## src/rtl/newram_arbiter.sv

```systemverilog
// Two-requester arbiter for one newram port: registered RAM command, in-order tagged read return.
// Build with NEWRAM_ARB_ROUND_ROBIN_EN defined for alternating grants instead of priority + MAXWAIT guard.
module newram_arbiter #(
    parameter int DATAWIDTH = 256,
    parameter int ADDRWIDTH = 16,
    parameter int LATENCY   = 2,   // must be >= 1
    parameter int MAXWAIT   = 8
) (
    input  logic                 Clk,
    input  logic                 ResetN,
    input  logic                 Req0Valid,
    output logic                 Req0Ready,
    input  logic                 Req0Write,
    input  logic [ADDRWIDTH-1:0] Req0Addr,
    input  logic [DATAWIDTH-1:0] Req0DataIn,
    input  logic                 Req1Valid,
    output logic                 Req1Ready,
    input  logic                 Req1Write,
    input  logic [ADDRWIDTH-1:0] Req1Addr,
    input  logic [DATAWIDTH-1:0] Req1DataIn,
    output logic                 Rsp0Valid,
    output logic [DATAWIDTH-1:0] Rsp0DataOut,
    output logic                 Rsp1Valid,
    output logic [DATAWIDTH-1:0] Rsp1DataOut,
    output logic [ADDRWIDTH-1:0] RamAddr,
    output logic [DATAWIDTH-1:0] RamDataIn,
    output logic                 RamWriteEnable,
    input  logic [DATAWIDTH-1:0] RamDataOut
);
    logic                 grant0, grant1, xfer, sel_write;
    logic [ADDRWIDTH-1:0] sel_addr;
    logic [DATAWIDTH-1:0] sel_data;

    logic [ADDRWIDTH-1:0] ram_addr_q, ram_addr_d;
    logic [DATAWIDTH-1:0] ram_data_q, ram_data_d;
    logic                 ram_we_q, ram_we_d;

    // Tag stage i belongs to the command issued i clocks ago; stage LATENCY lines up with RamDataOut.
    logic [LATENCY:0]     tag_vld_q, tag_vld_d;
    logic [LATENCY:0]     tag_id_q, tag_id_d;

    logic                 rsp0_vld_q, rsp0_vld_d, rsp1_vld_q, rsp1_vld_d;
    logic [DATAWIDTH-1:0] rsp0_data_q, rsp0_data_d, rsp1_data_q, rsp1_data_d;

`ifdef NEWRAM_ARB_ROUND_ROBIN_EN
    logic last_grant_q, last_grant_d;  // 1 = requester 1 won the most recent transfer

    always_comb begin
        grant0 = 1'b0;
        grant1 = 1'b0;
        if (ResetN) begin
            if (Req0Valid && Req1Valid) begin
                grant0 = last_grant_q;
                grant1 = !last_grant_q;
            end else begin
                grant0 = Req0Valid;
                grant1 = Req1Valid;
            end
        end
        last_grant_d = last_grant_q;
        if (grant0 || grant1) last_grant_d = grant1;
    end

    // Reset to "requester 1 last" so requester 0 wins the first contested cycle.
    always_ff @(posedge Clk or negedge ResetN) begin
        if (!ResetN) last_grant_q <= 1'b1;
        else         last_grant_q <= last_grant_d;
    end
`else
    localparam logic [7:0] MAX_WAIT = 8'(MAXWAIT);
    logic [7:0] wait_cnt_q, wait_cnt_d;

    always_comb begin
        grant0 = 1'b0;
        grant1 = 1'b0;
        if (ResetN) begin
            if (Req1Valid && wait_cnt_q == MAX_WAIT) grant1 = 1'b1;
            else if (Req0Valid)                      grant0 = 1'b1;
            else                                     grant1 = Req1Valid;
        end
        wait_cnt_d = wait_cnt_q;
        if (!Req1Valid || grant1)      wait_cnt_d = 8'd0;
        else if (wait_cnt_q != MAX_WAIT) wait_cnt_d = wait_cnt_q + 8'd1;
    end

    always_ff @(posedge Clk or negedge ResetN) begin
        if (!ResetN) wait_cnt_q <= 8'd0;
        else         wait_cnt_q <= wait_cnt_d;
    end
`endif

    assign Req0Ready = grant0;
    assign Req1Ready = grant1;

    always_comb begin
        xfer       = grant0 | grant1;
        sel_write  = grant1 ? Req1Write  : Req0Write;
        sel_addr   = grant1 ? Req1Addr   : Req0Addr;
        sel_data   = grant1 ? Req1DataIn : Req0DataIn;
        ram_we_d   = xfer & sel_write;
        ram_addr_d = xfer ? sel_addr : ram_addr_q;
        ram_data_d = xfer ? sel_data : ram_data_q;

        tag_vld_d  = {tag_vld_q[LATENCY-1:0], xfer & ~sel_write};
        tag_id_d   = {tag_id_q[LATENCY-1:0], grant1};

        rsp0_vld_d  = tag_vld_q[LATENCY] & ~tag_id_q[LATENCY];
        rsp1_vld_d  = tag_vld_q[LATENCY] &  tag_id_q[LATENCY];
        rsp0_data_d = rsp0_vld_d ? RamDataOut : rsp0_data_q;
        rsp1_data_d = rsp1_vld_d ? RamDataOut : rsp1_data_q;
    end

    always_ff @(posedge Clk or negedge ResetN) begin
        if (!ResetN) begin
            ram_addr_q  <= '0;
            ram_data_q  <= '0;
            ram_we_q    <= 1'b0;
            tag_vld_q   <= '0;
            tag_id_q    <= '0;
            rsp0_vld_q  <= 1'b0;
            rsp1_vld_q  <= 1'b0;
            rsp0_data_q <= '0;
            rsp1_data_q <= '0;
        end else begin
            ram_addr_q  <= ram_addr_d;
            ram_data_q  <= ram_data_d;
            ram_we_q    <= ram_we_d;
            tag_vld_q   <= tag_vld_d;
            tag_id_q    <= tag_id_d;
            rsp0_vld_q  <= rsp0_vld_d;
            rsp1_vld_q  <= rsp1_vld_d;
            rsp0_data_q <= rsp0_data_d;
            rsp1_data_q <= rsp1_data_d;
        end
    end

    assign RamAddr        = ram_addr_q;
    assign RamDataIn      = ram_data_q;
    assign RamWriteEnable = ram_we_q;
    assign Rsp0Valid      = rsp0_vld_q;
    assign Rsp1Valid      = rsp1_vld_q;
    assign Rsp0DataOut    = rsp0_data_q;
    assign Rsp1DataOut    = rsp1_data_q;
endmodule

```

## config.mk

```make
export PLATFORM = ihp-sg13g2
export DESIGN_NAME = newram_arbiter
export DESIGN_NICKNAME = d
export VERILOG_FILES = /design/src/rtl/newram_arbiter.sv
export SDC_FILE = /design/constraint.sdc
export NUM_CORES = 1
export LEC_CHECK = 0
export BUFFER_PORTS_ARGS = -buffer_cell sg13g2_buf_2
export CAP_MARGIN = 15
export CORE_AREA = 18 18 522 525
export CTS_CLUSTER_SIZE = 4
export DETAILED_ROUTE_END_ITERATION = 10
export DIE_AREA = 0 0 540 543
export PLACE_DENSITY_LB_ADDON = 0.25
export SLEW_MARGIN = 20
export SYNTH_ARGS = -nofsm -noshare
export SYNTH_HDL_FRONTEND = slang
export SYNTH_SLANG_ARGS = --single-unit
```

## constraint.sdc

```tcl
create_clock -name Clk -period 1.4 [get_ports Clk]
set_input_delay 0.14 -clock Clk [delete_from_list [all_inputs] [get_ports Clk]]
set_output_delay 0.14 -clock Clk [all_outputs]
set_load 0.005 [all_outputs]
```

==> flow_metrics.py, run 1 <==
metrics = {
    "critical_path": {
        "arrival_ns": 1.82,
        "crit_fanout": 8,
        "critical_path_class": "reg2reg",
        "start_kind": "flip-flop",
        "required_ns": 1.65,
        "end_kind": "flip-flop",
    },
    "pwr": {
        "powerDensity_nw_per_um2": 736,
        "p_seq_frac": 0.429,
        "comb_power_share": 0.159,
        "p_leak_nw": 9490,
        "power_frac_clock": 0.412,
        "switching_share": 0.216,
        "vdd_drop_max_v": 0.0199,
        "p_int_mw": 71.0,
        "switchingPower_mw": 19.6,
    },
    "global_route": {
        "antenna_found_initial": 18,
        "grt_max_degree": 17,
        "overflow": 0,
        "grt_pass1_wl_mm": 431,
        "grt_pass1_vias": 44800,
        "grt.total_usage": 0.134,
    },
    "final_layout": {
        "final_common_cell": "buf_2",
        "nFillCells": 13500,
        "drive_above_1_share": 0.381,
        "final_cell_mix": "buf_2, dlygate4sd3_1, or2_1",
        "layout.nets": 7852,
        "syn2layout_area_growth_pct": 59.8,
        "instances_no_fill": 7060,
    },
    "logic_synthesis": {
        "synth_seq_area_share": 0.509,
        "yosys_register_bits": 801,
        "yosys.area_share.xor_xnor": 0.00132,
        "synth_mux_area_frac": 0.121,
        "synth_top_area_share": 0.509,
        "syn_nets": 4654,
        "ys_types": 29,
        "yosys.area.top_type": "dfrbpq_1",
        "synth_compound_area_frac": 0.0651,
        "yosys-top-cells-area": "dfrbpq_1, mux2_1, or2_1, nor4_2, nor3_2",
        "synth_comb_area_leader": "simple AND/OR/NAND/NOR gates",
        "yosys.area_share.simple": 0.250,
        "postSynthAreaPerCell_um2": 20.0,
        "yosysWarnings": 1,
        "syn_inst": 3848,
        "netlist_area_um2": 77100,
    },
    "clock_tree": {
        "cts_buffers": 250,
        "cts.clk_slew.worst_paths_ns": 0.02,
        "htree_levels": 5,
        "clock_sinks": 801,
        "clk_path_buf_depth": 4,
        "clk_latency_ns": 0.45,
        "cts_tree": "built",
        "root_buffer": "buf_16",
    },
    "routing": {
        "drt-vias-per-instance": 6.30,
        "wl_per_cell_um": 46.2,
        "dr_wl_metal3_mm": 156,
        "drt-pass1-iter-count": 5,
        "drc": 0,
        "drt-total-wl_mm": 326,
        "vias": 44500,
        "antenna_left": 0,
        "top_layer": "Metal5",
        "drt_iter0_markers": 3515,
        "wl_metal2_mm": 151,
        "dr_wl_metal4_mm": 17.5,
    },
    "sta": {
        "worstMarginPinSlew_ns": 0.394,
        "fin_crit_ns": 1.57,
        "rsz0062_at_grt": "true",
        "fin_ws_ns": -0.172,
        "slew_viol_final": 0,
        "whs_ns": 0.0883,
        "slew_headroom": 0.843,
        "fanout_violations": 1,
        "clock.fmax_ghz": 0.636,
        "skew_ns": 0.0277,
        "hold_violations": 0,
        "fin_crit_sh": 1.12,
        "setup_viol": 105,
    },
    "floorplanning": {
        "die_h_um": 543,
        "dieArea_um2": 293000,
        "chipWidth_um": 540,
        "nWellTaps": 0,
        "ios": 1595,
        "core-area_um2": 253000,
        "start_util": 0.305,
        "rows": 133,
    },
    "outcome": {
        "violations": "fanout limit, setup timing",
        "status": "finished with violations",
    },
    "placement": {
        "portBuffers": 1594,
        "gp_congestion": 0.734,
        "dp_hpwl_mm": 252,
        "dp.cells": 5866,
    },
    "worst_hold_path": {
        "hold_path.class": "in2async",
    },
    "run": {
        "drv_cap": 0,
    },
}
-- per-layer routing --
layer,global-route usage,vias up
Metal3,0.235,1853
Metal4,0.00905,57
Metal2,0.297,22000
Metal1,-,20600
Metal5,0.000820,-
-- power groups by stage --
stage          logic [mW]  registers [mW]  clock network, mW
6_report             14.4            38.9               37.4
5_1_grt              15.2            39.2               38.4
4_1_cts              13.9            38.7               37.1
3_5_place_dp         12.3            38.8                  0
3_3_place_gp         12.3            38.7                  0
2_1_floorplan        4.45            38.1                  0
-- final timing paths --
| path | start | endpoint | slack, ns | cells after the start |
|---|---|---|---|---|
| min in group Clk | Req0DataIn[128] | RamDataIn[128]$_DFFE_PN0P_ | 0.09 | 4 |
| setup / recovery | wait_cnt_q[4]$_DFFE_PN0P_ | RamDataIn[19]$_DFFE_PN0P_ | -0.17 | 8 |
| setup reg to reg | wait_cnt_q[4]$_DFFE_PN0P_ | RamDataIn[19]$_DFFE_PN0P_ | -0.17 | 8 |
| hold reg to reg | tag_vld_q[1]$_DFF_PN0_ | tag_vld_q[2]$_DFF_PN0_ | 0.18 | 0 |
| max in group asynchronous | ResetN | Rsp1DataOut[209]$_DFFE_PN0P_ | 0.31 | 7 |
| hold / removal | ResetN | RamDataIn[219]$_DFFE_PN0P_ | 0.09 | 2 |
-- through the flow --
stage | setup TNS (ns) | area, um2 | util | total power, mW | setup WS [ns]
after floorplan | 0 | 77100 | - | 42.6 | 0.378
after global placement | -3.24 | 95100 | 0.376 | 51.0 | -0.0566
after detailed placement | -15.44 | 95200 | 0.376 | 51.1 | -0.192
after CTS | -6.04 | 120000 | 0.475 | 89.6 | -0.231
after global routing | -25.86 | 123000 | 0.487 | 92.8 | -0.310
final | -4.28 | 123000 | 0.487 | 90.7 | -0.172
-- layout make-up --
cell class	count	area, um2	share of cell area
Antenna cell	5	27.2	0.000221
Sequential cell	801	39200	0.319
Clock buffer	259	11700	0.0954
Multi-Input combinational cell	2730	34100	0.276
Inverter	5	29.0	0.000236
Timing Repair Buffer	3258	38100	0.309
Clock inverter	2	12.7	0.000103
-- synth_stat cells, drive strengths merged --
| library cell | count |
|---|---|
| mux2 | 514 |
| xnor2 | 2 |
| nand3 | 3 |
| nand4 | 1 |
| nor2 | 273 |
| a21oi | 275 |
| inv | 5 |
| and4 | 1 |
| and3 | 2 |
| nand2 | 7 |
| dfrbpq | 801 |
| nand2b | 1 |
| buf | 312 |
| nor3 | 278 |
| o21ai | 277 |
| nor2b | 3 |
| a22oi | 1 |
| nor4 | 273 |
| and2 | 1 |
| or2 | 813 |
| xor2 | 5 |
-- worst max-delay path: stages, from the launching register on --
cell,delay [ns]
dfrbpq_1,0.18
nor4_2,0.18
and3_2,0.21
buf_1,0.18
buf_4,0.18
buf_8,0.09
buf_2,0.13
nor2_1,0.06
nor4_1,0.18
-- sequential cells by signal (all words and copies together) (netlist names) --
signal          flops
RamDataIn         256
Rsp0DataOut       256
Rsp1DataOut       256
RamAddr            16
wait_cnt_q          8
tag_id_q            3
tag_vld_q           3
RamWriteEnable      1
Rsp0Valid           1
Rsp1Valid           1
-- repair_timing --
item                                   in CTS  in global routing
endpoints found under the hold margin     787                178
hold buffers                              796                101
setup buffers                              21                 13
resized for setup                          34                134
setup endpoints to repair                 115                272
pin swaps                                   3                 30
-- cell families after synthesis --
group	count (synthesis)
flops	801
simple gates	1656
xor+xnor	7
compound gates	553
buf+inv	317
mux	514
Note: power is estimated with default switching activity, not from simulation.
==> run 2, diff against run 1 <==
--- a/config.mk
+++ b/config.mk
@@ -7,10 +7,11 @@
 export LEC_CHECK = 0
 export BUFFER_PORTS_ARGS = -buffer_cell sg13g2_buf_2
 export CAP_MARGIN = 15
-export CORE_AREA = 18 18 522 525
+export CORE_AREA = 20 20 524 527
 export CTS_CLUSTER_SIZE = 4
 export DETAILED_ROUTE_END_ITERATION = 10
-export DIE_AREA = 0 0 540 543
+export DIE_AREA = 0 0 544 547
+export MAX_ROUTING_LAYER = Metal4
 export PLACE_DENSITY_LB_ADDON = 0.25
 export SLEW_MARGIN = 20
 export SYNTH_ARGS = -nofsm -noshare
==> run 2 against run 1 <==
The flow still finishes with violations (fanout limit, setup timing). Maximum frequency rose by 7.5%. Highest routed layer is now Metal4. Via count increased by 0.69%. Worst setup slack better by 0.11 ns. First-iteration DRC count up 13%.
==> flow_metrics.py, run 2 (synthesis gave the netlist of run 1 again) <==
metrics = {
    "routing": {
        "dr_wl_metal4_mm": 17.8,
        "wl_per_cell_um": 46.8,
        "drt-total-wl_mm": 330,
        "dr_wl_metal3_mm": 160,
        "antenna_left": 0,
        "vias": 44800,
        "drt-vias-per-instance": 6.35,
        "wl_metal2_mm": 153,
        "drt_iter0_markers": 3958,
        "drt-pass1-iter-count": 7,
        "drc": 0,
    },
    "critical_path": {
        "timing.rr.end": "RamDataIn[94]$_DFFE_PN0P_",
        "startpoint": "wait_cnt_q[6]$_DFFE_PN0P_",
        "start_kind": "flip-flop",
        "arrival_ns": 1.32,
        "reg2reg_slack_ns": -0.03,
        "end_kind": "output pin",
        "r2r-start": "wait_cnt_q[6]$_DFFE_PN0P_",
        "critical_path_class": "reg2out",
        "required_ns": 1.26,
        "worst-r2r-cell-count": 13,
        "crit_end": "Req0Ready",
        "crit_fanout": 2,
    },
    "sta": {
        "fin_ws_ns": -0.0618,
        "fanout_violations": 1,
        "fin_crit_sh": 1.04,
        "slew_headroom": 0.886,
        "clock.fmax_ghz": 0.684,
        "hold_violations": 0,
        "worstMarginPinSlew_ns": 0.287,
        "fin_crit_ns": 1.46,
        "slew_viol_final": 0,
        "setup_viol": 42,
        "skew_ns": 0.0730,
        "whs_ns": 0.107,
        "rsz0062_at_grt": "true",
    },
    "pwr": {
        "p_leak_nw": 9520,
        "vdd_drop_max_v": 0.0229,
        "total_power_mw": 90.6,
        "powerDensity_nw_per_um2": 739,
    },
    "global_route": {
        "grt_max_degree": 17,
        "overflow": 0,
        "grt_util_metal2": 0.296,
        "grt-busiest-layer": "Metal2",
        "antenna_found_initial": 9,
        "grt_use_metal4": 0.0108,
        "grt_pass1_vias": 45600,
        "grt_util_metal3": 0.233,
        "grt.total_usage": 0.184,
        "grt_pass1_wl_mm": 435,
    },
    "floorplanning": {
        "nWellTaps": 0,
        "rows": 133,
        "dieArea_um2": 298000,
        "ios": 1595,
        "die_h_um": 547,
        "core-area_um2": 253000,
        "chipWidth_um": 544,
        "start_util": 0.305,
    },
    "clock_tree": {
        "clk_path_buf_depth": 4,
        "cts_tree": "built",
        "root_buffer": "buf_16",
        "htree_levels": 5,
        "cts_buffers": 250,
        "cts.clk_slew.worst_paths_ns": 0.02,
        "clock_sinks": 801,
        "clk_latency_ns": 0.48,
    },
    "final_layout": {
        "layout.nets": 7843,
        "final_cell_mix": "buf_2, dlygate4sd3_1, or2_1",
        "instances_no_fill": 7054,
        "final_common_cell": "buf_2",
        "drive_above_1_share": 0.384,
        "final_area_um2": 123000,
        "nFillCells": 13500,
        "syn2layout_area_growth_pct": 59.1,
    },
    "placement": {
        "portBuffers": 1594,
        "placed_cell_area_um2": 95200,
        "dp_slack_ns": -0.150,
        "dp_hpwl_mm": 257,
        "dp.cells": 5880,
        "gp_congestion": 0.938,
    },
    "outcome": {
        "violations": "fanout limit, setup timing",
        "status": "finished with violations",
    },
    "run": {
        "drv_cap": 0,
    },
    "worst_hold_path": {
        "hold_path.class": "in2reg",
    },
}
## run 2: metal layers
metal   vias up  share of wire
Metal1    20500              -
Metal2    22200           0.46
Metal3     1992           0.48
Metal4        0          0.054
Metal5        -              0
## run 2: report_power, final
| part | internal, mW | switching (mW) |
|---|---|---|
| clock | 26.8 | 10.4 |
| combinational | 7.67 | 6.87 |
| sequential | 36.5 | 2.29 |
| total | 71.0 | 19.6 |
## run 2: what timing repair did
action                                 CTS  global route
hold buffers                           779            99
setup buffers                           14            13
endpoints found under the hold margin  790           164
setup endpoints to repair              112           247
gates resized for setup                 26           123
pin swaps                                3            10
## run 2: worst min-delay path by stage
stage / end / start / depth (start not counted)
2_1_floorplan: tag_id_q[1]$_DFF_PN0_ / tag_id_q[0]$_DFF_PN0_ / 0
3_3_place_gp: tag_vld_q[2]$_DFF_PN0_ / tag_vld_q[1]$_DFF_PN0_ / 0
3_5_place_dp: tag_vld_q[1]$_DFF_PN0_ / tag_vld_q[0]$_DFF_PN0_ / 0
4_1_cts: RamDataIn[160]$_DFFE_PN0P_ / Req0DataIn[160] / 4
5_1_grt: Rsp0DataOut[232]$_DFFE_PN0P_ / RamDataOut[232] / 3
6_report: RamDataIn[155]$_DFFE_PN0P_ / Req0DataIn[155] / 4
## run 2: final cells by class
class                           count  area, um2  share of cell area
Clock buffer                      259      11700              0.0958
Multi-Input combinational cell   2730      33900               0.277
Timing Repair Buffer             3249      37600               0.307
Sequential cell                   801      39200               0.320
Inverter                            5       29.0            0.000237
Clock inverter                      2       12.7            0.000104
Antenna cell                        8       43.5            0.000355
## run 2: per-stage QoR
step	utilization	setup TNS, ns
4_1_cts	0.474	-9.06
5_1_grt	0.485	-17.40
6_report	0.485	-0.661
3_3_place_gp	0.376	-6.74
3_5_place_dp	0.376	-9.50
2_1_floorplan	-	0
## run 2: worst max-delay path: stages, from the launching register on
cell	delay, ns
dfrbpq_2	0.18
nor4_2	0.16
and3_2	0.20
buf_16	0.09
buf_16	0.06
buf_16	0.06
a21oi_2	0.05
buf_2	0.10
==> run 3, diff against run 2 <==
--- a/config.mk
+++ b/config.mk
@@ -5,12 +5,12 @@
 export SDC_FILE = /design/constraint.sdc
 export NUM_CORES = 1
 export LEC_CHECK = 0
-export BUFFER_PORTS_ARGS = -buffer_cell sg13g2_buf_2
 export CAP_MARGIN = 15
-export CORE_AREA = 20 20 524 527
+export CORE_AREA = 20 20 518 521
 export CTS_CLUSTER_SIZE = 4
 export DETAILED_ROUTE_END_ITERATION = 10
-export DIE_AREA = 0 0 544 547
+export DIE_AREA = 0 0 538 541
+export DONT_BUFFER_PORTS = 1
 export MAX_ROUTING_LAYER = Metal4
 export PLACE_DENSITY_LB_ADDON = 0.25
 export SLEW_MARGIN = 20
==> run 3 against run 2 <==
Count of clock-buffer cells in the layout stayed put. Sequential power is 5.9% higher. Worst hold slack worse by 0.22 ns. Critical path type is now in2reg. Maximum frequency is 22% lower. Largest cell class unchanged. Highest routed layer unchanged. The flow finishes with violations (hold timing, fanout limit, setup timing).
==> flow_metrics.py, run 3 (synthesis gave the netlist of run 1 again) <==
metrics = {
    "global_route": {
        "antenna_found_initial": 34,
        "overflow": 0,
        "grt_util_metal3": 0.224,
        "grt_pass1_vias": 38900,
        "grt_util_metal2": 0.286,
        "grt_max_degree": 277,
        "grt.total_usage": 0.175,
        "grt_pass1_wl_mm": 402,
        "grt-busiest-layer": "Metal2",
        "grt_use_metal4": 0.00331,
    },
    "placement": {
        "placed_cell_area_um2": 80800,
        "portBuffers": 0,
        "dp_hpwl_mm": 234,
        "dp_slack_ns": -0.691,
        "dp.cells": 4316,
        "gp_congestion": 0.914,
    },
    "floorplanning": {
        "core-area_um2": 246000,
        "ios": 1595,
        "rows": 131,
        "nWellTaps": 0,
        "start_util": 0.313,
        "die_h_um": 541,
        "dieArea_um2": 291000,
        "chipWidth_um": 538,
    },
    "final_layout": {
        "syn2layout_area_growth_pct": 40.1,
        "final_common_cell": "dlygate4sd3_1",
        "register_area_um2": 39200,
        "final_area_um2": 108000,
        "layout.nets": 6268,
        "instances_no_fill": 5499,
        "nFillCells": 13700,
        "multi_input_area_um2": 33800,
        "drive_above_1_share": 0.189,
        "final_cell_mix": "dlygate4sd3_1, or2_1, dfrbpq_1",
    },
    "critical_path": {
        "path_buf_inv": 5,
        "cp_top_family": "buffers and inverters",
        "r2r-start": "wait_cnt_q[7]$_DFFE_PN0P_",
        "required_ns": 1.69,
        "crit_fanout": 72,
        "end_kind": "flip-flop",
        "slowest_delay_ns": 0.66,
        "arrival_ns": 2.17,
        "cp_common_cell": "buf_16",
        "critical_path_class": "in2reg",
        "startpoint": "Req1Valid",
        "start_kind": "input port",
        "cp_slowest_cell": "dlygate4sd3_1",
        "crit_chain": "dlygate4sd3_1 > buf_16 > dlygate4sd3_1 > buf_16 > buf_16 > a21oi_1 > nor4_2",
        "reg2reg_slack_ns": -0.18,
    },
    "routing": {
        "drt_iter0_markers": 3262,
        "vias": 38500,
        "drt-total-wl_mm": 305,
        "drt-vias-per-instance": 7.01,
        "drt-pass1-iter-count": 5,
        "wl_metal2_mm": 143,
        "dr_wl_metal4_mm": 11.3,
        "wl_per_cell_um": 55.5,
        "drc": 0,
        "dr_wl_metal3_mm": 151,
        "antenna_left": 0,
    },
    "pwr": {
        "power_frac_clock": 0.432,
        "p_leak_nw": 9810,
        "switching_share": 0.210,
        "powerDensity_nw_per_um2": 800,
        "comb_power_share": 0.092,
        "vdd_drop_max_v": 0.0160,
        "p_seq_frac": 0.475,
        "switchingPower_mw": 18.2,
        "p_int_mw": 68.2,
    },
    "clock_tree": {
        "clk_latency_ns": 0.45,
        "clk_path_buf_depth": 4,
        "cts_buffers": 250,
        "root_buffer": "buf_16",
        "cts_tree": "built",
        "htree_levels": 5,
        "clock_sinks": 801,
        "cts.clk_slew.worst_paths_ns": 0.02,
    },
    "sta": {
        "fin_crit_sh": 1.34,
        "slew_headroom": 0.656,
        "tns_ns": -44.69,
        "fanout_violations": 6,
        "fin_crit_ns": 1.88,
        "clock.fmax_ghz": 0.532,
        "rsz0062_at_grt": "true",
        "worstMarginPinSlew_ns": 0.863,
        "whs_ns": -0.117,
        "hold_violations": 56,
        "setup_viol": 196,
        "slew_viol_final": 0,
        "fin_ws_ns": -0.478,
        "skew_ns": 0.0196,
    },
    "outcome": {
        "violations": "hold timing, fanout limit, setup timing",
        "status": "finished with violations",
    },
    "worst_hold_path": {
        "hold_path.class": "in2async",
    },
    "run": {
        "drv_cap": 0,
    },
}
run 3: cell types whose count changed in the layout (fill, tap and decap cells not counted), moves of 6 or more:
| cell | previous run | this run |
|---|---|---|
| buf_2 | 1764 | 123 |
| buf_1 | 420 | 521 |
| buf_4 | 60 | 54 |
| nor3_2 | 233 | 205 |
| buf_8 | 109 | 102 |
| buf_16 | 277 | 283 |
| dlygate4sd3_1 | 878 | 849 |
| antennanp | 8 | 28 |
| nor3_1 | 45 | 73 |
run 3: what timing repair did:
item | in CTS | in global routing
gates resized for setup | 28 | 132
setup buffers | 6 | 38
setup endpoints to repair | 82 | 597
endpoints found under the hold margin | 841 | 83
pin swaps | 3 | 19
hold buffers | 887 | 39
run 3: per-stage QoR:
step / power, mW / util
4_1_cts: 85.6 / 0.435
5_1_grt: 88.3 / 0.438
3_5_place_dp: 46.7 / 0.328
3_3_place_gp: 46.7 / 0.328
2_1_floorplan: 42.6 / -
6_report: 86.4 / 0.438
run 3: worst paths after layout:
check | end | cells past startpoint
worst max-delay path | RamDataIn[59]$_DFFE_PN0P_ | 7
worst min-delay path | RamDataIn[26]$_DFFE_PN0P_ | 0
worst max register to register | RamDataIn[240]$_DFFE_PN0P_ | 8
worst min register to register | tag_vld_q[2]$_DFF_PN0_ | 0
max in group asynchronous | Rsp0DataOut[5]$_DFFE_PN0P_ | 9
min in group Clk | RamDataIn[147]$_DFFE_PN0P_ | 2
run 3: per-layer routing:
metal / share of wire / up-vias
Metal5: 0 / -
Metal4: 0.037 / 0
Metal3: 0.49 / 1508
Metal2: 0.47 / 19600
Metal1: - / 17400
run 3: final cells by class:
type	instances	area share
Inverter	5	0.000269
Antenna cell	28	0.00141
Clock inverter	2	0.000118
Timing Repair Buffer	1674	0.213
Multi-Input combinational cell	2730	0.313
Sequential cell	801	0.363
Clock buffer	259	0.109
run 3: power groups by stage:
stage,clock [mW],sequential [mW],combinational (mW)
3_3_place_gp,0,41.2,5.44
5_1_grt,38.3,41.4,8.54
6_report,37.3,41.1,7.99
4_1_cts,36.9,41.0,7.69
3_5_place_dp,0,41.2,5.52
2_1_floorplan,0,38.1,4.45
run 3: worst reg2reg max path, stage by stage, from the launching register on:
cell	delay, ns
dfrbpq_2	0.18
nor4_2	0.17
nand3_1	0.16
buf_8	0.13
buf_1	0.20
buf_2	0.20
buf_2	0.16
nor3_1	0.17
nor4_2	0.08
